### config.mk
export PLATFORM = ihp-sg13g2
export DESIGN_NAME = mem_port_arbiter
export DESIGN_NICKNAME = d
export VERILOG_FILES = /design/src/rtl/dlx_mem_pkg.sv /design/src/rtl/mem_rr_pick.sv /design/src/rtl/mem_port_arbiter.sv
export SDC_FILE = /design/constraint.sdc
export NUM_CORES = 1
export LEC_CHECK = 0
export BUFFER_PORTS_ARGS = -buffer_cell sg13g2_buf_2
export CORE_ASPECT_RATIO = 1.75
export CORE_MARGIN = 20
export CORE_UTILIZATION = 45
export CTS_CLUSTER_DIAMETER = 100
export DETAILED_ROUTE_END_ITERATION = 8
export PLACE_DENSITY = 0.8
export REMOVE_ABC_BUFFERS = 1
export SYNTH_ARGS = -nofsm -noshare
export SYNTH_HDL_FRONTEND = slang
export SYNTH_HIERARCHICAL = 1
export SYNTH_SLANG_ARGS = --single-unit
export TNS_END_PERCENT = 100
### constraint.sdc
create_clock -name Clock -period 2.5 [get_ports Clock]
set_input_delay 0 -clock Clock [delete_from_list [all_inputs] [get_ports Clock]]
set_output_delay 0 -clock Clock [all_outputs]
set_load 0.01 [all_outputs]
### src/rtl/dlx_mem_pkg.sv
// dlx_mem_pkg: shared encodings and helpers for the DLX unified-memory port.
//   memSize_e   : access size encoding (byte / half / word / illegal)
//   arbState_e  : arbiter FSM states
//   reqId_e     : requester identifiers (instruction fetch / data memory)
package dlx_mem_pkg;

    typedef enum logic [1:0] {
        SZ_BYTE    = 2'b00,
        SZ_HALF    = 2'b01,
        SZ_WORD    = 2'b10,
        SZ_ILLEGAL = 2'b11
    } memSize_e;

    typedef enum logic [1:0] {
        IDLE = 2'b00,
        RD   = 2'b01,
        WR   = 2'b10,
        ACK  = 2'b11
    } arbState_e;

    typedef enum logic {
        REQ_IF = 1'b0,
        REQ_DM = 1'b1
    } reqId_e;

    // Number of bytes moved by an access; 0 for the illegal encoding.
    function automatic logic [2:0] sizeBytes(input memSize_e size);
        case (size)
            SZ_BYTE: return 3'd1;
            SZ_HALF: return 3'd2;
            SZ_WORD: return 3'd4;
            default: return 3'd0;
        endcase
    endfunction

    // Natural-alignment check on the two address LSBs.
    function automatic logic sizeMisaligned(input memSize_e size, input logic [1:0] addrLsb);
        case (size)
            SZ_HALF: return addrLsb[0];
            SZ_WORD: return (addrLsb != 2'b00);
            default: return 1'b0;
        endcase
    endfunction

    // Byte idx of a right-justified store, most-significant byte of the size first.
    function automatic logic [7:0] storeByte(input logic [31:0] data, input memSize_e size,
                                             input logic [2:0] idx);
        logic [1:0] lane;
        lane = 2'(sizeBytes(size) - 3'd1 - idx);
        return data[{lane, 3'b000} +: 8];
    endfunction

endpackage

### src/rtl/mem_rr_pick.sv
// mem_rr_pick: combinational two-way round-robin choice between IF and DM.
//   IfReq, DmReq : pending requests
//   LastGrant    : requester served most recently
//   grant_valid  : at least one request is pending
//   grant_id     : requester to serve; on conflict, the one not served last
module mem_rr_pick
    import dlx_mem_pkg::*;
(
    input  logic   IfReq,
    input  logic   DmReq,
    input  reqId_e LastGrant,
    output logic   grant_valid,
    output reqId_e grant_id
);

    always_comb begin
        grant_valid = IfReq | DmReq;
        grant_id    = REQ_IF;
        if (IfReq && DmReq) begin
            grant_id = (LastGrant == REQ_IF) ? REQ_DM : REQ_IF;
        end else if (DmReq) begin
            grant_id = REQ_DM;
        end
    end

endmodule

### src/rtl/mem_port_arbiter.sv
// mem_port_arbiter: shares the byte-wide big-endian DLX memory between the
// instruction-fetch and data-memory requesters.
//   Clock, Reset_n             : clock, async active-low reset
//   IfReq/IfAddr               : fetch request (always an aligned word read)
//   IfAck/IfData/IfErr         : fetch completion pulse, registered word, error
//   DmReq/DmWrite/DmSize/DmAddr/DmWrData : data request
//   DmAck/DmRdData/DmErr       : data completion pulse, zero-extended load, error
//   Busy                       : FSM not in IDLE
//   MemAddress/MemWriteData/MemRead/MemWrite : memory side (one byte per write)
//   MemData                    : combinational big-endian word from memory
module mem_port_arbiter
    import dlx_mem_pkg::*;
#(
    parameter int unsigned MEM_BYTES = 1024,
    parameter int unsigned ADDR_W    = 32
)
(
    input  logic              Clock,
    input  logic              Reset_n,
    input  logic              IfReq,
    input  logic [ADDR_W-1:0] IfAddr,
    output logic              IfAck,
    output logic [31:0]       IfData,
    output logic              IfErr,
    input  logic              DmReq,
    input  logic              DmWrite,
    input  logic [1:0]        DmSize,
    input  logic [ADDR_W-1:0] DmAddr,
    input  logic [31:0]       DmWrData,
    output logic              DmAck,
    output logic [31:0]       DmRdData,
    output logic              DmErr,
    output logic              Busy,
    output logic [ADDR_W-1:0] MemAddress,
    output logic [31:0]       MemWriteData,
    output logic              MemRead,
    output logic              MemWrite,
    input  logic [31:0]       MemData
);

    // One extra bit so addr + nbytes cannot wrap in the range check.
    localparam int unsigned EXT_W = ADDR_W + 1;

    arbState_e         state, nextState;
    reqId_e            lastGrant, lastGrantNext;
    reqId_e            reqId, reqIdNext;
    memSize_e          size, sizeNext;
    logic [ADDR_W-1:0] addr, addrNext;
    logic [31:0]       wrData, wrDataNext;
    logic              err, errNext;
    logic [2:0]        count, countNext;

    logic              ifAckNext, ifErrNext, dmAckNext, dmErrNext, busyNext;
    logic              memReadNext, memWriteNext;
    logic [31:0]       ifDataNext, dmRdDataNext, memWriteDataNext;
    logic [ADDR_W-1:0] memAddressNext;

    logic              grantValid;
    reqId_e            grantId;
    logic [ADDR_W-1:0] selAddr;
    memSize_e          selSize;
    logic              selWrite;
    logic [2:0]        selBytes;
    logic              selErr;
    logic [2:0]        countInc;
    logic              lastByte;

    mem_rr_pick uPick (
        .IfReq       (IfReq),
        .DmReq       (DmReq),
        .LastGrant   (lastGrant),
        .grant_valid (grantValid),
        .grant_id    (grantId)
    );

    // Request selected by the arbiter and its legality.
    assign selAddr  = (grantId == REQ_DM) ? DmAddr : IfAddr;
    assign selSize  = (grantId == REQ_DM) ? memSize_e'(DmSize) : SZ_WORD;
    assign selWrite = (grantId == REQ_DM) & DmWrite;
    assign selBytes = sizeBytes(selSize);
    assign selErr   = (selSize == SZ_ILLEGAL)
                    | sizeMisaligned(selSize, selAddr[1:0])
                    | (({1'b0, selAddr} + EXT_W'(selBytes)) > EXT_W'(MEM_BYTES));

    assign countInc = 3'(count + 3'd1);
    assign lastByte = (count == 3'(sizeBytes(size) - 3'd1));

    // Next-state and registered-output logic.
    always_comb begin
        nextState        = state;
        lastGrantNext    = lastGrant;
        reqIdNext        = reqId;
        sizeNext         = size;
        addrNext         = addr;
        wrDataNext       = wrData;
        errNext          = err;
        countNext        = count;
        ifAckNext        = 1'b0;
        ifErrNext        = 1'b0;
        dmAckNext        = 1'b0;
        dmErrNext        = 1'b0;
        memReadNext      = 1'b0;
        memWriteNext     = 1'b0;
        ifDataNext       = IfData;
        dmRdDataNext     = DmRdData;
        memAddressNext   = MemAddress;
        memWriteDataNext = MemWriteData;

        unique case (state)
            IDLE: begin
                if (grantValid) begin
                    lastGrantNext = grantId;
                    reqIdNext     = grantId;
                    sizeNext      = selSize;
                    addrNext      = selAddr;
                    wrDataNext    = DmWrData;
                    errNext       = selErr;
                    countNext     = 3'd0;
                    if (selErr) begin
                        // No memory cycle: acknowledge with the error flag directly.
                        nextState = ACK;
                        ifAckNext = (grantId == REQ_IF);
                        ifErrNext = (grantId == REQ_IF);
                        dmAckNext = (grantId == REQ_DM);
                        dmErrNext = (grantId == REQ_DM);
                    end else if (!selWrite) begin
                        nextState      = RD;
                        memReadNext    = 1'b1;
                        memAddressNext = selAddr;
                    end else begin
                        nextState        = WR;
                        memWriteNext     = 1'b1;
                        memAddressNext   = selAddr;
                        memWriteDataNext = {24'b0, storeByte(DmWrData, selSize, 3'd0)};
                    end
                end
            end

            RD: begin
                // MemData reflects the address driven during this cycle.
                if (reqId == REQ_IF) begin
                    ifDataNext = MemData;
                end else begin
                    case (size)
                        SZ_BYTE: dmRdDataNext = {24'b0, MemData[31:24]};
                        SZ_HALF: dmRdDataNext = {16'b0, MemData[31:16]};
                        default: dmRdDataNext = MemData;
                    endcase
                end
                nextState = ACK;
                ifAckNext = (reqId == REQ_IF);
                ifErrNext = (reqId == REQ_IF) & err;
                dmAckNext = (reqId == REQ_DM);
                dmErrNext = (reqId == REQ_DM) & err;
            end

            WR: begin
                if (lastByte) begin
                    nextState = ACK;
                    ifAckNext = (reqId == REQ_IF);
                    ifErrNext = (reqId == REQ_IF) & err;
                    dmAckNext = (reqId == REQ_DM);
                    dmErrNext = (reqId == REQ_DM) & err;
                end else begin
                    countNext        = countInc;
                    memWriteNext     = 1'b1;
                    memAddressNext   = addr + ADDR_W'(countInc);
                    memWriteDataNext = {24'b0, storeByte(wrData, size, countInc)};
                end
            end

            ACK: begin
                nextState = IDLE;
            end

            default: begin
                nextState = IDLE;
            end
        endcase

        busyNext = (nextState != IDLE);
    end

    // State and output registers.
    always_ff @(posedge Clock or negedge Reset_n) begin
        if (!Reset_n) begin
            state        <= IDLE;
            lastGrant    <= REQ_IF;
            reqId        <= REQ_IF;
            size         <= SZ_BYTE;
            addr         <= '0;
            wrData       <= '0;
            err          <= 1'b0;
            count        <= 3'd0;
            IfAck        <= 1'b0;
            IfErr        <= 1'b0;
            IfData       <= '0;
            DmAck        <= 1'b0;
            DmErr        <= 1'b0;
            DmRdData     <= '0;
            Busy         <= 1'b0;
            MemRead      <= 1'b0;
            MemWrite     <= 1'b0;
            MemAddress   <= '0;
            MemWriteData <= '0;
        end else begin
            state        <= nextState;
            lastGrant    <= lastGrantNext;
            reqId        <= reqIdNext;
            size         <= sizeNext;
            addr         <= addrNext;
            wrData       <= wrDataNext;
            err          <= errNext;
            count        <= countNext;
            IfAck        <= ifAckNext;
            IfErr        <= ifErrNext;
            IfData       <= ifDataNext;
            DmAck        <= dmAckNext;
            DmErr        <= dmErrNext;
            DmRdData     <= dmRdDataNext;
            Busy         <= busyNext;
            MemRead      <= memReadNext;
            MemWrite     <= memWriteNext;
            MemAddress   <= memAddressNext;
            MemWriteData <= memWriteDataNext;
        end
    end

endmodule

### ihp-sg13g2_excerpts/config.mk
# From ihp-sg13g2/config.mk (excerpt)
# A value set with ?= is a default, which the design's own settings replace.
export DONT_USE_CELLS += \
sg13g2_lgcp_1 \
sg13g2_sighold \
sg13g2_slgcp_1 \
sg13g2_dfrbp_2
export CORE_MARGIN ?= 17.5
export PLACE_DENSITY ?= 0.65
export MIN_ROUTING_LAYER    ?= Metal2
export MAX_ROUTING_LAYER    ?= Metal5
### ihp-sg13g2_excerpts/tech.lef
# From ihp-sg13g2/lef/sg13g2_tech.lef (excerpt)
LAYER Metal2
  TYPE ROUTING ;
  DIRECTION VERTICAL ;
  PITCH 0.48 ;
  WIDTH 0.20 ;
END Metal2
LAYER Metal3
  TYPE ROUTING ;
  DIRECTION HORIZONTAL ;
  PITCH 0.42 ;
  WIDTH 0.20 ;
END Metal3
LAYER Metal4
  TYPE ROUTING ;
  DIRECTION VERTICAL ;
  PITCH 0.48 ;
  WIDTH 0.20 ;
END Metal4
LAYER Metal5
  TYPE ROUTING ;
  DIRECTION HORIZONTAL ;
  PITCH 0.42 ;
  WIDTH 0.20 ;
END Metal5
# From ihp-sg13g2/lef/sg13g2_stdcell.lef (excerpt)
SITE CoreSite
  CLASS CORE ;
  SIZE 0.48 BY 3.78 ;
END CoreSite
### ihp-sg13g2_excerpts/setRC.tcl
# From ihp-sg13g2/setRC.tcl (excerpt)
# Resistance in kohm and capacitance in pF, per um of wire. Final timing uses extracted values instead.
set_layer_rc -layer Metal2 -resistance 2.53519E-03 -capacitance 1.69121E-04
set_layer_rc -layer Metal3 -resistance 1.54329E-03 -capacitance 1.82832E-04
set_layer_rc -layer Metal4 -resistance 6.31424E-04 -capacitance 1.66454E-04
set_layer_rc -layer Metal5 -resistance 6.84051E-04 -capacitance 8.57431E-05
set_wire_rc -signal -resistance 2.07259E-03 -capacitance 1.73072E-04
set_wire_rc -clock -resistance 2.48603E-03 -capacitance 1.44812E-04
### ihp-sg13g2_excerpts/cells.lib
/* Excerpt of the cell library that the flow read, with its values unchanged. Cells: for some kinds
   of gate, the type with the most instances after synthesis. It also covers part of the worst setup
   path after synthesis. Delay tables are given for some arcs of that path, cut to the rows and
   columns near its slews and loads. Where several tables fit an arc's edges, the slowest sets its
   delay; tables that set no delay on this path are left out. Other cells, attributes and tables are
   omitted. */
/* ihp-sg13g2/lib/sg13g2_stdcell_typ_1p20V_25C.lib */
library (sg13g2_stdcell_typ_1p20V_25C) {
  delay_model : table_lookup;
  capacitive_load_unit (1,pf);
  leakage_power_unit : "1pW";
  time_unit : "1ns";
  voltage_unit : "1V";
  nom_temperature : 25;
  nom_voltage : 1.2;
  operating_conditions (sg13g2_stdcell_typ_1p20V_25C) {
    process : 1;
    temperature : 25;
    voltage : 1.2;
  }
  lu_table_template (TIMING_DELAY_7x7ds1) {
    variable_1 : input_net_transition;
    variable_2 : total_output_net_capacitance;
  }
  cell (sg13g2_a22oi_1) {
    area : 10.8486;
    pin (Y) {
      direction : "output";
      function : "!((A1*A2)+(B1*B2))";
      timing () {
        related_pin : "A2";
        timing_sense : negative_unate;
        timing_type : combinational;
        when : "(A1 * B1)";
        cell_rise (TIMING_DELAY_7x7ds1) {
          index_1 ("0.0186, 0.0966");
          index_2 ("0.001, 0.0234");
          values ( \
            "0.0613914, 0.19217", \
            "0.0914372, 0.225951" \
          );
        }
      }
    }
    pin (A1) {
      direction : "input";
      capacitance : 0.00310361;
    }
    pin (A2) {
      direction : "input";
      capacitance : 0.00309569;
    }
    pin (B1) {
      direction : "input";
      capacitance : 0.00303787;
    }
    pin (B2) {
      direction : "input";
      capacitance : 0.00301539;
    }
  }
  cell (sg13g2_and4_2) {
    area : 16.3296;
    pin (X) {
      direction : "output";
      function : "(A*B*C*D)";
      timing () {
        related_pin : "A";
        timing_sense : positive_unate;
        timing_type : combinational;
        cell_rise (TIMING_DELAY_7x7ds1) {
          index_1 ("0.0186, 0.0966");
          index_2 ("0.001, 0.0468");
          values ( \
            "0.14227, 0.241777", \
            "0.174226, 0.273951" \
          );
        }
      }
    }
    pin (A) {
      direction : "input";
      capacitance : 0.00237367;
    }
    pin (B) {
      direction : "input";
      capacitance : 0.00249258;
    }
    pin (C) {
      direction : "input";
      capacitance : 0.00249039;
    }
    pin (D) {
      direction : "input";
      capacitance : 0.0024971;
    }
  }
  cell (sg13g2_buf_8) {
    area : 23.5872;
    pin (X) {
      direction : "output";
      function : "A";
      timing () {
        related_pin : "A";
        timing_sense : positive_unate;
        timing_type : combinational;
        cell_rise (TIMING_DELAY_7x7ds1) {
          index_1 ("0.0966, 0.174");
          index_2 ("0.001, 0.1872");
          values ( \
            "0.0936785, 0.167695", \
            "0.118276, 0.194256" \
          );
        }
      }
    }
    pin (A) {
      direction : "input";
      capacitance : 0.00856578;
    }
  }
  cell (sg13g2_dfrbpq_1) {
    area : 48.9888;
    cell_leakage_power : 510.516;
    pin (Q) {
      direction : "output";
      function : "IQ";
    }
    pin (CLK) {
      direction : "input";
      capacitance : 0.00276968;
    }
    pin (D) {
      direction : "input";
      capacitance : 0.00141962;
    }
    pin (RESET_B) {
      direction : "input";
      capacitance : 0.00508666;
    }
    ff (IQ,IQN) {
      clear : "RESET_B'";
      clocked_on : "CLK";
      next_state : "D";
    }
  }
  cell (sg13g2_mux2_1) {
    area : 18.144;
    cell_leakage_power : 246.339;
    pin (X) {
      direction : "output";
      function : "(!S*A0)+(S*A1)";
      timing () {
        related_pin : "S";
        timing_sense : negative_unate;
        timing_type : combinational;
        when : "(A0 * !A1)";
        cell_fall (TIMING_DELAY_7x7ds1) {
          index_1 ("0.0186, 0.0966");
          index_2 ("0.001, 0.0234, 0.039");
          values ( \
            "0.138607, 0.204684, 0.240811", \
            "0.171992, 0.237997, 0.274246" \
          );
        }
      }
    }
    pin (A0) {
      direction : "input";
      capacitance : 0.00278055;
    }
    pin (A1) {
      direction : "input";
      capacitance : 0.00288461;
    }
    pin (S) {
      direction : "input";
      capacitance : 0.00505031;
    }
  }
  cell (sg13g2_nand2_1) {
    area : 7.2576;
    cell_leakage_power : 81.2456;
    pin (Y) {
      direction : "output";
      function : "!(A*B)";
    }
    pin (A) {
      direction : "input";
      capacitance : 0.00288593;
    }
    pin (B) {
      direction : "input";
      capacitance : 0.00297812;
    }
  }
  cell (sg13g2_nand3b_1) {
    area : 12.7008;
    pin (Y) {
      direction : "output";
      function : "!(!A_N*B*C)";
      timing () {
        related_pin : "A_N";
        timing_sense : positive_unate;
        timing_type : combinational;
        cell_fall (TIMING_DELAY_7x7ds1) {
          index_1 ("0.0186, 0.0966, 0.174");
          index_2 ("0.001, 0.0234");
          values ( \
            "0.0761481, 0.214057", \
            "0.107709, 0.245637", \
            "0.127132, 0.265134" \
          );
        }
      }
    }
    pin (A_N) {
      direction : "input";
      capacitance : 0.00222256;
    }
    pin (B) {
      direction : "input";
      capacitance : 0.00297309;
    }
    pin (C) {
      direction : "input";
      capacitance : 0.00298984;
    }
  }
  cell (sg13g2_nor3_2) {
    area : 16.3296;
    pin (Y) {
      direction : "output";
      function : "!(A+B+C)";
      timing () {
        related_pin : "B";
        timing_sense : negative_unate;
        timing_type : combinational;
        cell_rise (TIMING_DELAY_7x7ds1) {
          index_1 ("0.0966, 0.174");
          index_2 ("0.001, 0.0468");
          values ( \
            "0.0892436, 0.298488", \
            "0.103805, 0.324675" \
          );
        }
      }
    }
    pin (A) {
      direction : "input";
      capacitance : 0.00575969;
    }
    pin (B) {
      direction : "input";
      capacitance : 0.0057518;
    }
    pin (C) {
      direction : "input";
      capacitance : 0.00557185;
    }
  }
  cell (sg13g2_o21ai_1) {
    area : 9.072;
    cell_leakage_power : 126.64;
    pin (Y) {
      direction : "output";
      function : "!((A1+A2)*B1)";
    }
    pin (A1) {
      direction : "input";
      capacitance : 0.00337155;
    }
    pin (A2) {
      direction : "input";
      capacitance : 0.0033406;
    }
    pin (B1) {
      direction : "input";
      capacitance : 0.00320963;
    }
  }
}
After elaboration in Yosys (flattened, before gate mapping):

Cells that the tools add are included.

* $add $sub $neg: 7
* $lt $le $gt $ge: 1
* eq/ne operators: 13
* shift operators: 2
* muxes and demuxes: 53
* bitwise gates (word level): 8
* reductions and logical operators: 13

Operators by type and width (number)
* $mux W32: 8
* $pmux W32 S2: 3
* $shiftx A32 B6 Y8: 2
* $add A32 B3 Y33: 1
* $gt A33 B11 Y1 const B: 1
* $add A32 B3 Y32: 1
* $mux W2: 11
* $mux W1: 19
* $pmux W3 S3: 2
* $pmux W1 S3: 4
* $eq A2 B2 Y1 const B: 5
* $ne A2 B2 Y1 const B: 4
* $pmux W2 S4: 1
* $eq A2 B1 Y1 const B: 3
* $logic_not A2 Y1: 3
* $mux W3: 2
* $pmux W3 S2: 1
* $reduce_and A2 Y1: 3
* $reduce_bool A2 Y1: 3
* $reduce_and A5 Y1: 1
* $pmux W1 S2: 2
* $reduce_and A4 Y1: 1
* $sub A2 B1 Y2 const B: 2
* $add A3 B1 Y3 const B: 1
* 8 further kinds: 13

* register bits: 208
* input port bits: 135
* output and inout port bits: 135
* logic and storage cells: 115

Logic depth before layout (Yosys ltp):

* depth after elaboration: 17
* gate-level depth with buffers: 15
* mapped depth without buffers: 10

Modules after synthesis:

Netlist, hierarchy kept.

Modules (own cells, without submodules)
* mem_port_arbiter: times used 1, cells an instance 1020, area an instance 17809.6 µm², seq. area each 9013.9 µm²
* mem_rr_pick: times used 1, cells an instance 3, area an instance 23.6 µm², seq. area each 0.0 µm²

Least setup slack after synthesis:

OpenSTA, ideal clock, no wires.

* path type: reg2reg
* from: register reqId (netlist name)
* to: register MemAddress[6]
* setup time: 0.122 ns
* data arrival time: 1.861 ns
* required time: 2.378 ns
* setup slack: 0.518 ns
* stages on the path, launching flop included: 13
* buffers on the path: 3
* cell sequence: dfrbpq_1 > a21oi_1 > buf_16 > nand3b_1 > a22oi_1 > and4_2 > nand3_1 > a221oi_1 > a21oi_2 > nor3_2 > buf_8 > buf_16 > mux2_1

RTL lines
* to (signal assigned): RTL line mem_port_arbiter.sv:224 `MemAddress <= memAddressNext;`
* to (decl): RTL line mem_port_arbiter.sv:34 `output logic [ADDR_W-1:0] MemAddress,`

Cells and area after synthesis, for the excerpt's cell types:

Instances and area
* dfrbpq_1: number 184, area of all instances 9013.9 µm²
* nand2_1: number 144, area of all instances 1045.1 µm²
* mux2_1: number 107, area of all instances 1941.4 µm²
* o21ai_1: number 95, area of all instances 861.8 µm²
* a22oi_1: number 15, area of all instances 162.7 µm²
* buf_8: number 3, area of all instances 70.8 µm²
* nand3b_1: number 2, area of all instances 25.4 µm²
* and4_2: number 1, area of all instances 16.3 µm²
* nor3_2: number 1, area of all instances 16.3 µm²
* types not in the excerpt (26): number 471, area of all instances 4679.3 µm²
* total: number 1023, area of all instances 17833.2 µm²

Worst setup path after synthesis, arc by arc:

OpenSTA, ideal clock, no wires.

* path type: reg2reg
* launch clock arrival: 0.0000 ns

Arc by arc
* dfrbpq_1: pins CLK -> Q, edges rise -> rise, slew at the input 0.0000 ns, fanout 6, load capacitance 0.0177 pF, arc delay 0.1959 ns, arrival at the output 0.1959 ns
* a21oi_1: pins A2 -> Y, edges rise -> fall, slew at the input 0.0813 ns, fanout 3, load capacitance 0.0215 pF, arc delay 0.1598 ns, arrival at the output 0.3558 ns
* buf_16: pins A -> X, edges fall -> fall, slew at the input 0.1428 ns, fanout 10, load capacitance 0.0309 pF, arc delay 0.1204 ns, arrival at the output 0.4761 ns
* nand3b_1: pins A_N -> Y, edges fall -> fall, slew at the input 0.0266 ns, fanout 2, load capacitance 0.0059 pF, arc delay 0.1096 ns, arrival at the output 0.5857 ns
* a22oi_1: pins A2 -> Y, edges fall -> rise, slew at the input 0.0760 ns, fanout 2, load capacitance 0.0053 pF, arc delay 0.1090 ns, arrival at the output 0.6947 ns
* and4_2: pins A -> X, edges rise -> rise, slew at the input 0.0881 ns, fanout 3, load capacitance 0.0112 pF, arc delay 0.1930 ns, arrival at the output 0.8876 ns
* nand3_1: pins B -> Y, edges rise -> fall, slew at the input 0.0583 ns, fanout 2, load capacitance 0.0080 pF, arc delay 0.1099 ns, arrival at the output 0.9976 ns
* a221oi_1: pins B2 -> Y, edges fall -> rise, slew at the input 0.0934 ns, fanout 3, load capacitance 0.0108 pF, arc delay 0.2235 ns, arrival at the output 1.2211 ns
* a21oi_2: pins A1 -> Y, edges rise -> fall, slew at the input 0.2049 ns, fanout 9, load capacitance 0.0302 pF, arc delay 0.1737 ns, arrival at the output 1.3948 ns
* nor3_2: pins B -> Y, edges fall -> rise, slew at the input 0.1328 ns, fanout 1, load capacitance 0.0087 pF, arc delay 0.1322 ns, arrival at the output 1.5270 ns
* buf_8: pins A -> X, edges rise -> rise, slew at the input 0.1015 ns, fanout 6, load capacitance 0.0500 pF, arc delay 0.1148 ns, arrival at the output 1.6417 ns
* buf_16: pins A -> X, edges rise -> rise, slew at the input 0.0413 ns, fanout 10, load capacitance 0.0450 pF, arc delay 0.0757 ns, arrival at the output 1.7174 ns
* mux2_1: pins S -> X, edges rise -> fall, slew at the input 0.0261 ns, fanout 1, load capacitance 0.0014 pF, arc delay 0.1431 ns, arrival at the output 1.8605 ns

* data arrival time: 1.8605 ns
* required time: 2.3780 ns
* setup slack: 0.5175 ns

==> reports/metrics.yaml <==
dpl.hpwl_um: 35100
ys_seq_elements: 184
synthCells: 1023
cp.required_ns: 2.75
routed_wirelength_um: 47500
p_leak_nw: 1140
cp_max_fo: 8
clock_latency_ns: 0.37
track_usage_pct: 10.6
fp.coreArea_sq_um: 38600
root_buffer: "buf_8"
hp-class: "input pin to register"
final_area_sq_um: 23800
synth_top_cell_by_area: "dfrbpq_1"
dp.cells: 1313
antenna_found_initial: 0
vias: 9393
io_pins: 270
maxCapViolCount: 0
startpoint_type: "register"
synth_area_sq_um: 17800
overflow: 0
worst_pin_slew_ns: 0.613
rows: 68
num_antenna_cells: 0
fin_tns_setup_ns: 0
peakVddDrop_mv: 11.9
die_area_sq_um: 57800
slew_headroom_pct: 75.5
drive_above_1_share_pct: 20.5
cts_buffer_depth: 3
finClkSkew_ns: 0.0107
post_cts_resized: 0
yosys.cell_types.count: 35
cts.clk_slew.worst_paths_ns: 0.03
viasPerCell: 6.30
violations: "max-fanout violations"
status: "finished, violations left"
layout.cells.non_filler: 1491
yosys.cell_count.top_type: "dfrbpq_1"
synth.area.top_cells: "dfrbpq_1 (51%), mux2_1 (11%), nand2_1 (5.9%)"
taps: 0
layout_min_cycle_time_ns: 2.32
p_per_area_nw_per_um2: 590
criticalPathCategory: "register to register"
finalMaxSlewViolations: 0
htreeDepth: 5
end_kind: "register"
cp.arrival_ns: 2.57
drc: 0
utilization_pct: 61.6
yosysTopAreaCellShare_pct: 50.5
portBuffers: 245
finalHoldViolCount: 0
drt_first_pass_iters: 4
fp.dieW_um: 190
post_synth.cell_area_avg_sq_um: 17.4
gp_congestion: 0.585
grt_max_degree: 17
grt_pass1_vias: 9066
ant_nets: 0
start_util_pct: 46.2
grt_setup_unrepaired: "false"
synth_ff_type: "dfrbpq_1"
cts_tree: "built"
yosys-top-cells-count: "dfrbpq_1 (184), nand2_1 (144), mux2_1 (107)"
fin_crit_sh_pct: 92.8
synth-seq-area-share_pct: 50.5
setup_viol: 0
syn2layout_area_growth_pct: 33.4
fp.dieH_um: 303
dpl_cell_area_sq_um: 20300
yosys_warnings: 4
clock_sinks: 184
numCtsBuffers: 49
drtIter0Drc: 622
grt_pass1_wl_um: 69400
detail_route.wl_per_cell_um: 31.8
drv_fanout: 1
fmax_mhz: 431
fin_nets: 1620
registers in the layout, summed over array words and instances (netlist names):
signal / count
DmAck: 1
size: 2
DmErr: 1
IfData: 32
IfErr: 1
MemWriteData: 8
err: 1
Busy: 1
state: 2
MemWrite: 1
reqId: 1
MemAddress: 32
IfAck: 1
count: 3
MemRead: 1
wrData: 32
DmRdData: 32
addr: 32
worst paths after layout:
check                                          from  cells past startpoint                          to  slack [ns]
min in group asynchronous                   Reset_n                      2  MemAddress[30]$_DFFE_PN0P_        0.08
max in group asynchronous                   Reset_n                      4    DmRdData[12]$_DFFE_PN0P_        1.72
setup reg to reg                  reqId$_DFFE_PN0P_                     14   MemAddress[2]$_DFFE_PN0P_        0.18
hold reg to reg            DmRdData[23]$_DFFE_PN0P_                      2    DmRdData[23]$_DFFE_PN0P_        0.28
hold / removal                           DmAddr[31]                      3        addr[31]$_DFFE_PN0P_        0.03
setup / recovery                  reqId$_DFFE_PN0P_                     14   MemAddress[2]$_DFFE_PN0P_        0.18
metrics by stage:
stage / power [mW] / worst slack, ns / hold WS [ns]
6_report: 14.0 / 0.181 / 0.0252
5_1_grt: 14.7 / 0.0892 / 0.00573
4_1_cts: 14.0 / 0.115 / 0.000236
3_5_place_dp: 10.9 / 0.165 / 0.193
3_3_place_gp: 10.8 / 0.288 / 0.193
2_1_floorplan: 9.41 / -1.67 / 0.0970
routing by layer:
layer | up-vias | track usage, % | wire length (um)
Metal3 | 356 | 14.8 | 19600
Metal2 | 4461 | 28.8 | 25500
Metal4 | 0 | 0.251 | 2340
Metal1 | 4576 | - | -
Metal5 | - | 0 | 0
cell families after synthesis:
group                     share of synthesized area [%]
buffers and inverters                              5.97
muxes                                              12.6
AOI/OAI and AO/OA                                  10.6
xor gates and xnor gates                           3.01
DFF                                                50.5
and+or+nand+nor                                    17.3
other                                            0.0407
layout by cell type, fill, tap and decap left out, drive strengths merged:
master,netlist,final
nor4,9,9
and2,17,17
or4,1,1
a221oi,13,13
mux4,8,8
xnor2,23,23
nand2b,12,12
inv,29,37
o21ai,95,95
nand4,13,13
buf,104,422
a21o,6,6
mux2,107,107
nor3,26,26
and4,13,13
xor2,14,14
tielo,1,24
nor2,51,51
or3,4,4
nand3,28,28
dfrbpq,184,184
a22oi,15,15
and3,8,8
nor2b,24,24
nand2,144,144
nand3b,2,2
dlygate4sd3,0,119
or2,7,7
a21oi,65,65
repair_timing:
item / in CTS / in global routing
setup buffers: 0 / 2
hold endpoints to repair: 129 / 0
hold buffers: 119 / 0
endpoints found under the setup margin: 0 / 13
critical path, cell delays in order, from the launching register on:
cell	delay (ns)
dfrbpq_1	0.23
a21oi_1	0.15
buf_8	0.12
buf_2	0.13
buf_1	0.13
buf_1	0.15
nor4_1	0.18
nand4_1	0.19
a22oi_1	0.15
mux2_1	0.16
a21oi_2	0.09
nor3_2	0.13
buf_2	0.14
buf_8	0.10
mux2_1	0.16
report_power, final:
group          internal [mW]  total, mW  switching [mW]
combinational           2.31       4.57            2.26
clock                   1.91       2.86           0.948
sequential              5.98       6.62           0.640
final cells by class:
| type | count | area, sq um |
|---|---|---|
| inverters | 29 | 158 |
| clock inverters | 8 | 43.5 |
| tie cells | 24 | 174 |
| multi-input cells | 705 | 7750 |
| repair buffers | 492 | 5150 |
| flip-flops and latches | 184 | 9010 |
| clock buffers | 49 | 1500 |
| fillers | 1815 | 14800 |
No activity file was read; power rests on OpenSTA's default activity.
